==> src/rtl/rr_arb_pkg.sv <==
// rtl/rr_arb_pkg.sv - shared widths, state type and rotate-priority helper for rr_mux4_arbiter
package rr_arb_pkg;

  localparam int NUM_REQ = 4;
  localparam int DATA_W  = 16;
  localparam int SEL_W   = 2;

  typedef enum logic {
    IDLE  = 1'b0,
    BURST = 1'b1
  } state_t;

  // First set request bit at or after index start, wrapping modulo NUM_REQ.
  // Scans from the farthest offset back to the nearest so the nearest hit wins.
  // Returns start when nothing is set; callers only use it when some bit is set.
  function automatic logic [SEL_W-1:0] rr_pick(input logic [NUM_REQ-1:0] req,
                                               input logic [SEL_W-1:0]   start);
    logic [SEL_W-1:0] idx;
    rr_pick = start;
    for (int k = NUM_REQ - 1; k >= 0; k--) begin
      idx = start + SEL_W'(k);
      if (req[idx]) rr_pick = idx;
    end
  endfunction

endpackage

==> src/rtl/mux4_reg16.sv <==
// rtl/mux4_reg16.sv - enable-gated registered 4:1 selector with async active-low reset
module mux4_reg16
  import rr_arb_pkg::*;
(
  input  logic              clk,
  input  logic              rst_n,
  input  logic              en,
  input  logic [SEL_W-1:0]  sel,
  input  logic [DATA_W-1:0] d0,
  input  logic [DATA_W-1:0] d1,
  input  logic [DATA_W-1:0] d2,
  input  logic [DATA_W-1:0] d3,
  output logic [DATA_W-1:0] q
);

  logic [DATA_W-1:0] pick;

  // Select the candidate word for the next load.
  always_comb begin
    pick = d0;
    case (sel)
      2'd0:    pick = d0;
      2'd1:    pick = d1;
      2'd2:    pick = d2;
      default: pick = d3;
    endcase
  end

  // Load only on accept; otherwise the held word stays stable under backpressure.
  always_ff @(posedge clk or negedge rst_n) begin
    if (!rst_n) begin
      q <= '0;
    end else if (en) begin
      q <= pick;
    end
  end

endmodule

==> src/rtl/rr_mux4_arbiter.sv <==
// rtl/rr_mux4_arbiter.sv - round-robin arbiter with bounded bursts feeding a registered 4:1 stream
module rr_mux4_arbiter
  import rr_arb_pkg::*;
#(
  parameter int MAX_BURST = 4
) (
  input  logic               i_clk,
  input  logic               i_rst_n,
  input  logic [NUM_REQ-1:0] i_req,
  input  logic [DATA_W-1:0]  i_data_0,
  input  logic [DATA_W-1:0]  i_data_1,
  input  logic [DATA_W-1:0]  i_data_2,
  input  logic [DATA_W-1:0]  i_data_3,
  output logic [NUM_REQ-1:0] o_gnt,
  output logic               o_valid,
  output logic [DATA_W-1:0]  o_data,
  output logic [SEL_W-1:0]   o_sel,
  input  logic               i_ready
);

  localparam logic [3:0] MAX_CNT = 4'(MAX_BURST);

  state_t             state, state_nxt;
  logic [SEL_W-1:0]   last, last_nxt;
  logic [3:0]         cnt, cnt_nxt;
  logic [SEL_W-1:0]   win;
  logic [SEL_W-1:0]   rr_start;
  logic [NUM_REQ-1:0] others;
  logic [NUM_REQ-1:0] gnt;
  logic               slot_free;
  logic               accept;

  // Pick the winner and next burst state; the previous winner keeps the path
  // while under its burst budget, or indefinitely when nobody else is asking.
  always_comb begin
    slot_free = !o_valid || i_ready;
    accept    = slot_free && (|i_req);
    rr_start  = last + SEL_W'(1);
    others    = i_req & ~(NUM_REQ'(1) << last);
    win       = rr_pick(i_req, rr_start);
    state_nxt = state;
    cnt_nxt   = cnt;
    last_nxt  = last;
    gnt       = '0;
    if (slot_free) begin
      if (accept) begin
        state_nxt = BURST;
        cnt_nxt   = 4'd1;
        if ((state == BURST) && i_req[last] && ((cnt < MAX_CNT) || (others == '0))) begin
          win     = last;
          cnt_nxt = (cnt < MAX_CNT) ? 4'(cnt + 4'd1) : cnt;
        end
        last_nxt = win;
        gnt      = NUM_REQ'(1) << win;
      end else begin
        state_nxt = IDLE;
        cnt_nxt   = '0;
      end
    end
  end

  // No grant may escape while reset is held, even though gnt is combinational.
  assign o_gnt = i_rst_n ? gnt : '0;

  // Arbitration state and output stream flags.
  always_ff @(posedge i_clk or negedge i_rst_n) begin
    if (!i_rst_n) begin
      state   <= IDLE;
      cnt     <= '0;
      last    <= SEL_W'(NUM_REQ - 1);
      o_valid <= 1'b0;
      o_sel   <= '0;
    end else begin
      state <= state_nxt;
      cnt   <= cnt_nxt;
      last  <= last_nxt;
      if (slot_free) o_valid <= |i_req;
      if (accept)    o_sel   <= win;
    end
  end

  mux4_reg16 u_mux (
    .clk   (i_clk),
    .rst_n (i_rst_n),
    .en    (accept),
    .sel   (win),
    .d0    (i_data_0),
    .d1    (i_data_1),
    .d2    (i_data_2),
    .d3    (i_data_3),
    .q     (o_data)
  );

endmodule

==> config.mk <==
export PLATFORM = ihp-sg13g2
export DESIGN_NAME = rr_mux4_arbiter
export DESIGN_NICKNAME = d
export VERILOG_FILES = /design/src/rtl/rr_arb_pkg.sv /design/src/rtl/mux4_reg16.sv /design/src/rtl/rr_mux4_arbiter.sv
export SDC_FILE = /design/constraint.sdc
export NUM_CORES = 1
export LEC_CHECK = 0
export ABC_AREA = 1
export BUFFER_PORTS_ARGS = -buffer_cell sg13g2_buf_2
export CAP_MARGIN = 10
export CORE_MARGIN = 20
export CORE_UTILIZATION = 45
export CTS_CLUSTER_DIAMETER = 40
export DETAILED_ROUTE_END_ITERATION = 16
export PLACE_DENSITY = 0.74
export SLEW_MARGIN = 20
export SYNTH_ARGS = -nofsm -noshare
export SYNTH_HDL_FRONTEND = slang
export SYNTH_SLANG_ARGS = --single-unit
==> constraint.sdc <==
create_clock -name i_clk -period 2.81 [get_ports i_clk]
set_clock_uncertainty 0.2 [all_clocks]
set_input_delay 0.281 -clock i_clk [delete_from_list [all_inputs] [get_ports i_clk]]
set_output_delay 0.281 -clock i_clk [all_outputs]
set_load 0.1 [all_outputs]
==> ihp-sg13g2_excerpts/config.mk <==
# From ihp-sg13g2/config.mk (excerpt)
# A value set with ?= is a default, which the design's own settings replace.
export DONT_USE_CELLS += \
sg13g2_lgcp_1 \
sg13g2_sighold \
sg13g2_slgcp_1 \
sg13g2_dfrbp_2
export MIN_ROUTING_LAYER    ?= Metal2
export MAX_ROUTING_LAYER    ?= Metal5
==> ihp-sg13g2_excerpts/tech.lef <==
# From ihp-sg13g2/lef/sg13g2_tech.lef (excerpt)
LAYER Metal2
  TYPE ROUTING ;
  DIRECTION VERTICAL ;
  PITCH 0.48 ;
  WIDTH 0.20 ;
END Metal2
LAYER Metal3
  TYPE ROUTING ;
  DIRECTION HORIZONTAL ;
  PITCH 0.42 ;
  WIDTH 0.20 ;
END Metal3
LAYER Metal4
  TYPE ROUTING ;
  DIRECTION VERTICAL ;
  PITCH 0.48 ;
  WIDTH 0.20 ;
END Metal4
LAYER Metal5
  TYPE ROUTING ;
  DIRECTION HORIZONTAL ;
  PITCH 0.42 ;
  WIDTH 0.20 ;
END Metal5
# From ihp-sg13g2/lef/sg13g2_stdcell.lef (excerpt)
SITE CoreSite
  CLASS CORE ;
  SIZE 0.48 BY 3.78 ;
END CoreSite
==> ihp-sg13g2_excerpts/setRC.tcl <==
# From ihp-sg13g2/setRC.tcl (excerpt)
# Resistance in kohm and capacitance in pF, per um of wire. Final timing uses extracted values instead.
set_layer_rc -layer Metal2 -resistance 2.53519E-03 -capacitance 1.69121E-04
set_layer_rc -layer Metal3 -resistance 1.54329E-03 -capacitance 1.82832E-04
set_layer_rc -layer Metal4 -resistance 6.31424E-04 -capacitance 1.66454E-04
set_layer_rc -layer Metal5 -resistance 6.84051E-04 -capacitance 8.57431E-05
set_wire_rc -signal -resistance 2.07259E-03 -capacitance 1.73072E-04
set_wire_rc -clock -resistance 2.48603E-03 -capacitance 1.44812E-04
==> ihp-sg13g2_excerpts/cells.lib <==
/* Excerpt of the cell library that the flow read, with its values unchanged. Cells: for some kinds
   of gate, the type with the most instances after synthesis. It also covers part of the worst setup
   path after layout. Delay tables are given for some arcs of that path. Everything else is left
   out. */
/* ihp-sg13g2/lib/sg13g2_stdcell_typ_1p20V_25C.lib */
library (sg13g2_stdcell_typ_1p20V_25C) {
  delay_model : table_lookup;
  capacitive_load_unit (1,pf);
  leakage_power_unit : "1pW";
  time_unit : "1ns";
  voltage_unit : "1V";
  nom_temperature : 25;
  nom_voltage : 1.2;
  operating_conditions (sg13g2_stdcell_typ_1p20V_25C) {
    process : 1;
    temperature : 25;
    voltage : 1.2;
  }
  lu_table_template (TIMING_DELAY_7x7ds1) {
    variable_1 : input_net_transition;
    variable_2 : total_output_net_capacitance;
  }
  cell (sg13g2_buf_1) {
    area : 7.2576;
    pin (X) {
      direction : "output";
      function : "A";
      timing () {
        related_pin : "A";
        timing_sense : positive_unate;
        timing_type : combinational;
        cell_fall (TIMING_DELAY_7x7ds1) {
          index_1 ("0.0186, 0.0966, 0.174, 0.3294, 0.6408, 1.263, 2.5074");
          index_2 ("0.001, 0.0234, 0.039, 0.0648, 0.108, 0.18, 0.3");
          values ( \
            "0.0526983, 0.107891, 0.142774, 0.200168, 0.296146, 0.455843, 0.722237", \
            "0.0854813, 0.142136, 0.177085, 0.234525, 0.330515, 0.491617, 0.756459", \
            "0.105421, 0.163464, 0.198522, 0.256115, 0.352066, 0.511884, 0.778005", \
            "0.132725, 0.194589, 0.229552, 0.287209, 0.383192, 0.54323, 0.809102", \
            "0.16867, 0.237272, 0.27227, 0.32979, 0.425438, 0.585066, 0.851331", \
            "0.212305, 0.292907, 0.329177, 0.387075, 0.482603, 0.641712, 0.908017", \
            "0.262584, 0.362418, 0.402889, 0.463657, 0.559591, 0.719389, 0.985341" \
          );
        }
      }
    }
    pin (A) {
      direction : "input";
      capacitance : 0.00226339;
    }
  }
  cell (sg13g2_dfrbpq_1) {
    area : 48.9888;
    cell_leakage_power : 510.516;
    pin (Q) {
      direction : "output";
      function : "IQ";
    }
    pin (CLK) {
      direction : "input";
      capacitance : 0.00276968;
    }
    pin (D) {
      direction : "input";
      capacitance : 0.00141962;
    }
    pin (RESET_B) {
      direction : "input";
      capacitance : 0.00508666;
    }
    ff (IQ,IQN) {
      clear : "RESET_B'";
      clocked_on : "CLK";
      next_state : "D";
    }
  }
  cell (sg13g2_inv_1) {
    area : 5.4432;
    cell_leakage_power : 63.0032;
    pin (Y) {
      direction : "output";
      function : "!(A)";
    }
    pin (A) {
      direction : "input";
      capacitance : 0.00286745;
    }
  }
  cell (sg13g2_nand2_1) {
    area : 7.2576;
    pin (Y) {
      direction : "output";
      function : "!(A*B)";
      timing () {
        related_pin : "A";
        timing_sense : negative_unate;
        timing_type : combinational;
        cell_rise (TIMING_DELAY_7x7ds1) {
          index_1 ("0.0186, 0.0966, 0.174, 0.3294, 0.6408, 1.263, 2.5074");
          index_2 ("0.001, 0.0234, 0.039, 0.0648, 0.108, 0.18, 0.3");
          values ( \
            "0.022718, 0.0868603, 0.130096, 0.20142, 0.320847, 0.520133, 0.85146", \
            "0.0437056, 0.129513, 0.174291, 0.246105, 0.365471, 0.565524, 0.89649", \
            "0.0541793, 0.163308, 0.213434, 0.287968, 0.407899, 0.606988, 0.938816", \
            "0.0673349, 0.215685, 0.278617, 0.36541, 0.493274, 0.695091, 1.0268", \
            "0.0822709, 0.29173, 0.37664, 0.49014, 0.644312, 0.865312, 1.20561", \
            "0.0964593, 0.388683, 0.511224, 0.665425, 0.871485, 1.1448, 1.53076", \
            "0.10454, 0.507495, 0.681373, 0.905076, 1.19194, 1.56387, 2.05647" \
          );
        }
      }
    }
    pin (A) {
      direction : "input";
      capacitance : 0.00288593;
    }
    pin (B) {
      direction : "input";
      capacitance : 0.00297812;
    }
  }
  cell (sg13g2_nand3_1) {
    area : 9.072;
    cell_leakage_power : 87.1848;
    pin (Y) {
      direction : "output";
      function : "!(A*B*C)";
    }
    pin (A) {
      direction : "input";
      capacitance : 0.00287977;
    }
    pin (B) {
      direction : "input";
      capacitance : 0.00300949;
    }
    pin (C) {
      direction : "input";
      capacitance : 0.00297917;
    }
  }
  cell (sg13g2_nor2_1) {
    area : 7.2576;
    cell_leakage_power : 82.9235;
    pin (Y) {
      direction : "output";
      function : "!(A+B)";
    }
    pin (A) {
      direction : "input";
      capacitance : 0.00304068;
    }
    pin (B) {
      direction : "input";
      capacitance : 0.00291906;
    }
  }
}
---- Cells and area after synthesis, for the excerpt's cell types ----
cells by type
  cell type         number  total area (um2)
  nand3_1           51      462.7
  nor2_1            46      333.8
  nand2_1           29      210.5
  dfrbpq_1          26      1273.7
  inv_1             12      65.3
  buf_1             5       36.3
  other types (19)  129     1371.7
  all cells         298     3754.0

---- Worst setup path after layout, arc by arc ----
Extracted parasitics: loads include the wires, and delays are computed at the effective capacitance, not at the whole load.
launch
  path type ............................... register to output
  clock arrival at the launching flip-flop .. 0.1960 ns
arcs
  cell type  arc       transitions   wire delay to the input (ns)  input transition (ns)  output load (pF)  cell delay (ns)
  dfrbpq_1   CLK -> Q  rise -> fall  0.0000                        0.0492                 0.0244            0.2260
  buf_1      A -> X    fall -> fall  0.0000                        0.0807                 0.0337            0.1580
  inv_2      A -> Y    fall -> rise  0.0003                        0.1100                 0.0327            0.1022
  nand2_1    A -> Y    rise -> fall  0.0003                        0.0894                 0.0076            0.0836
  nand2_1    A -> Y    fall -> rise  0.0000                        0.0642                 0.0035            0.0435
  nand2_1    A -> Y    rise -> fall  0.0000                        0.0331                 0.0106            0.0760
  nand2_1    A -> Y    fall -> rise  0.0001                        0.0733                 0.0128            0.0791
  nand2_1    B -> Y    rise -> fall  0.0001                        0.0688                 0.0060            0.0732
  nand2_2    A -> Y    fall -> rise  0.0000                        0.0489                 0.0099            0.0423
  nand3_1    A -> Y    rise -> fall  0.0001                        0.0409                 0.0112            0.1144
  nand3_1    B -> Y    fall -> rise  0.0001                        0.1161                 0.0038            0.0715
  nand3_1    A -> Y    rise -> fall  0.0000                        0.0578                 0.0316            0.2478
  inv_1      A -> Y    fall -> rise  0.0002                        0.2795                 0.0077            0.0990
  nand2_1    A -> Y    rise -> fall  0.0001                        0.0807                 0.0074            0.0794
  nor2_1     B -> Y    fall -> rise  0.0000                        0.0617                 0.0043            0.0684
  buf_2      A -> X    rise -> rise  0.0000                        0.0625                 0.1052            0.2282
end of the path
  data arrival time ....................... 1.9920 ns
  data required time ...................... 2.3290 ns
  slack ................................... 0.3370 ns

==> summary.md <==
| Metric | Value |
|---|---|
| Clk slew on worst S/H paths | ~0.05 ns |
| Final Cell Area | between 4000 and 5000 sq um |
| Synth cell types | 25 |
| Largest net degree at the start of global routing | 9 |
| Endpoint class of the critical path | primary output |
| Dpl cells | 399 |
| Filler Cell Count | ~470 |
| Routability congestion estimate from global placement | 0.596 |
| Clk sinks | 26 |
| Via count of the routed design | between 2000 and 2500 |
| Maximum vdd drop | between 0.015 and 0.02 V |
| CTS resizes | 0 |
| Max FO, Critical Path | 8 |
| Req. time, crit path | 2.33 ns |
| Worst slew pin tran | 0.375 ns |
| Unrepaired setup endpoints after global routing | false |
| Crit path DAT | between 1.5 and 2 ns |
| Detailed Route WL | 9.43 mm |
| Crit path time final | 2.47 ns |
| Cell depth of the worst hold path | 1 |
| Final setup fails | 0 |
| Synth warn | 1 |
| Worst r2r src | last[0] |
| Status | complete, no violations |
| PD cells | ~620 nW/um^2 |
| Htree depth | 2 |
| Vias in the first global route | roughly 2300 |
| Final Non-Filler Cells | 406 |
| Worst Setup Start Kind | flop |
| Port bufs | 93 |
| Mapped Cells | about 300 |
| Nets | between 400 and 500 |
| Syn nets | 369 |
| Worst-skew pair later-pin latency | 0.20 ns |
| Pre-antenna DRT Iters | 4 |
| First-pass GRT wire length | 14.4 mm |
| Sequential area share after synthesis | 33.9% |
| Total power | roughly 2.9 mW |
| Syn avg cell area | 12.6 sq um |
| Relative slew slack | a little under nine tenths |
| Worst R2R Setup Slack | 0.51 ns |
| Worst hold path class | reg2reg |
| Multi-input combinational cell area | 2180 sq um |
| Core Rows | 23 |
| Ant diodes | 0 |
| CTS root buffer | buf_4 |
| Pleak | 223 nW |
| CTS tree | built |
| Share of cells above drive strength 1 | 28.8% |
| Detail Route Antenna Nets | 0 |
| DR DRC count | 0 |
| Post-CTS Setup Repair Bufs | 0 |
| Initial DRC count | 141 |
| Final Hold Viols | 0 |
| Cell Area, Placed | 4560 sq um |
| Initial antenna violation count | 0 |
| Register area | 1270 sq um |
| R2R cell count | 18 |
| Period utilization | 88.0% |
| Area growth, synth to finish | 23.6% |
| Die Footprint | 17200 sq um |
| Die width | 131 um |
| Post-Route Setup TNS | 0 ns |
| Total global-route track usage | around 7.4% |
| Mapped cell area | 3750 sq um |
| # IOs | 94 |
| Wire length per cell | 23.2 um |
| DP HPWL | between 7 and 8 mm |
| Gr ovfl total | 0 |
| Hold Buf Count CTS | 0 |
| Final slew viol count | 0 |
| Tap Count | 0 |
| Hold EP | cnt[3] |
| Die Span Y | 131 um |
| CTS max path bufs | 2 |
| Max-fanout violation count | 0 |
| CP Class | reg2out |
| Core footprint | 7890 sq um |
| Max-Cap Viols | 0 |
| Worst hold slack | 0.0861 ns |
| DR vias/cell | approximately 5.6 |
| Total CTS buffers | 5 |
| Hold path start | cnt[3] |
| Initial Utilization | 47.6% |
| Peak Freq | 404 MHz |
| FF-to-FF End | u_mux.q[12] |
| #FFs+latches synth | 26 |
| Main synth FF type | dfrbpq_1 |
==> logic make-up (layout without fill, tap and decap cells) <==
family	Yosys count	after routing	synth area share, %
AOI/OAI and AO/OA	19	19	5.32
xor gates and xnor gates	3	3	1.16
buffers and inverters	31	139	8.02
DFF	26	26	33.9
and+or+nand+nor	219	219	51.6
==> power breakdown <==
part	internal, mW	switching, mW
clock network	0.0680	0.0822
registers	0.728	0.0604
logic	0.587	1.35
total	1.38	1.49
==> sequential cells by signal (all words and copies together) (netlist names) <==
| signal | count |
|---|---|
| state | 1 |
| o_sel | 2 |
| cnt | 4 |
| u_mux.q | 16 |
| last | 2 |
| o_valid | 1 |
==> cells in the final DEF, fill, tap and decap left out, types with 14 or more instances in the layout <==
cell,n
nor2_1,46
nor2b_1,43
dfrbpq_1,26
nand3_1,51
buf_2,93
inv_1,14
nand2_1,29
buf_1,26
nand4_1,24
==> metrics by stage <==
stage / util (%) / worst slack [ns]
finish: 58.8 / 0.337
detailed placement: 57.8 / 0.531
CTS: 58.8 / 0.343
floorplan: - / 0.539
global placement: 57.8 / 0.584
global route: 58.8 / 0.0945
==> Yosys cell counts, drive strengths merged, types with 2 or more instances <==
cell | number | area [sq um]
o21ai | 9 | 81.6
inv | 13 | 72.6
nand2b | 11 | 111
nand3 | 51 | 463
a21o | 3 | 38.1
nand2 | 38 | 308
buf | 18 | 229
nor2b | 44 | 403
xnor2 | 2 | 29.0
dfrbpq | 26 | 1270
nand4 | 24 | 261
a21oi | 6 | 65.3
nor2 | 50 | 377
==> metal layers <==
| layer | up-vias | GRT usage (%) | wire, um |
|---|---|---|---|
| Metal1 | 1232 | - | - |
| Metal2 | 1003 | 18.3 | 4950 |
| Metal3 | 50 | 12.2 | 4220 |
| Metal4 | 2 | 0 | 255 |
| Metal5 | - | 0 | 3 |
==> final cells by class <==
class / count / share of cell area [%]
Inverter: 13 / 1.56
Sequential cell: 26 / 27.4
Timing Repair Buffer: 119 / 22.2
Multi-Input combinational cell: 241 / 47.0
Clock buffer: 5 / 1.56
Clock inverter: 2 / 0.235
==> worst max-delay path: stages, from the launching register on <==
cell and delay, ns:
dfrbpq_1 0.23, buf_1 0.16, inv_2 0.10, nand2_1 0.08, nand2_1 0.04, nand2_1 0.08, nand2_1 0.08, nand2_1 0.07
nand2_2 0.04, nand3_1 0.11, nand3_1 0.07, nand3_1 0.25, inv_1 0.10, nand2_1 0.08, nor2_1 0.07, buf_2 0.23
==> worst max-delay path by stage <==
stage               slack, ns     start  cells after the start    endpoint
floorplan                0.54  i_req[1]                     13    o_gnt[1]
global placement         0.58  i_req[1]                     16  u_mux.q[6]
detailed placement       0.53   last[0]                     18  u_mux.q[1]
CTS                      0.34   last[0]                     15    o_gnt[1]
global route             0.09   last[0]                     15    o_gnt[1]
finish                   0.34   last[0]                     15    o_gnt[1]
Note: power is estimated with default switching activity, not from simulation.
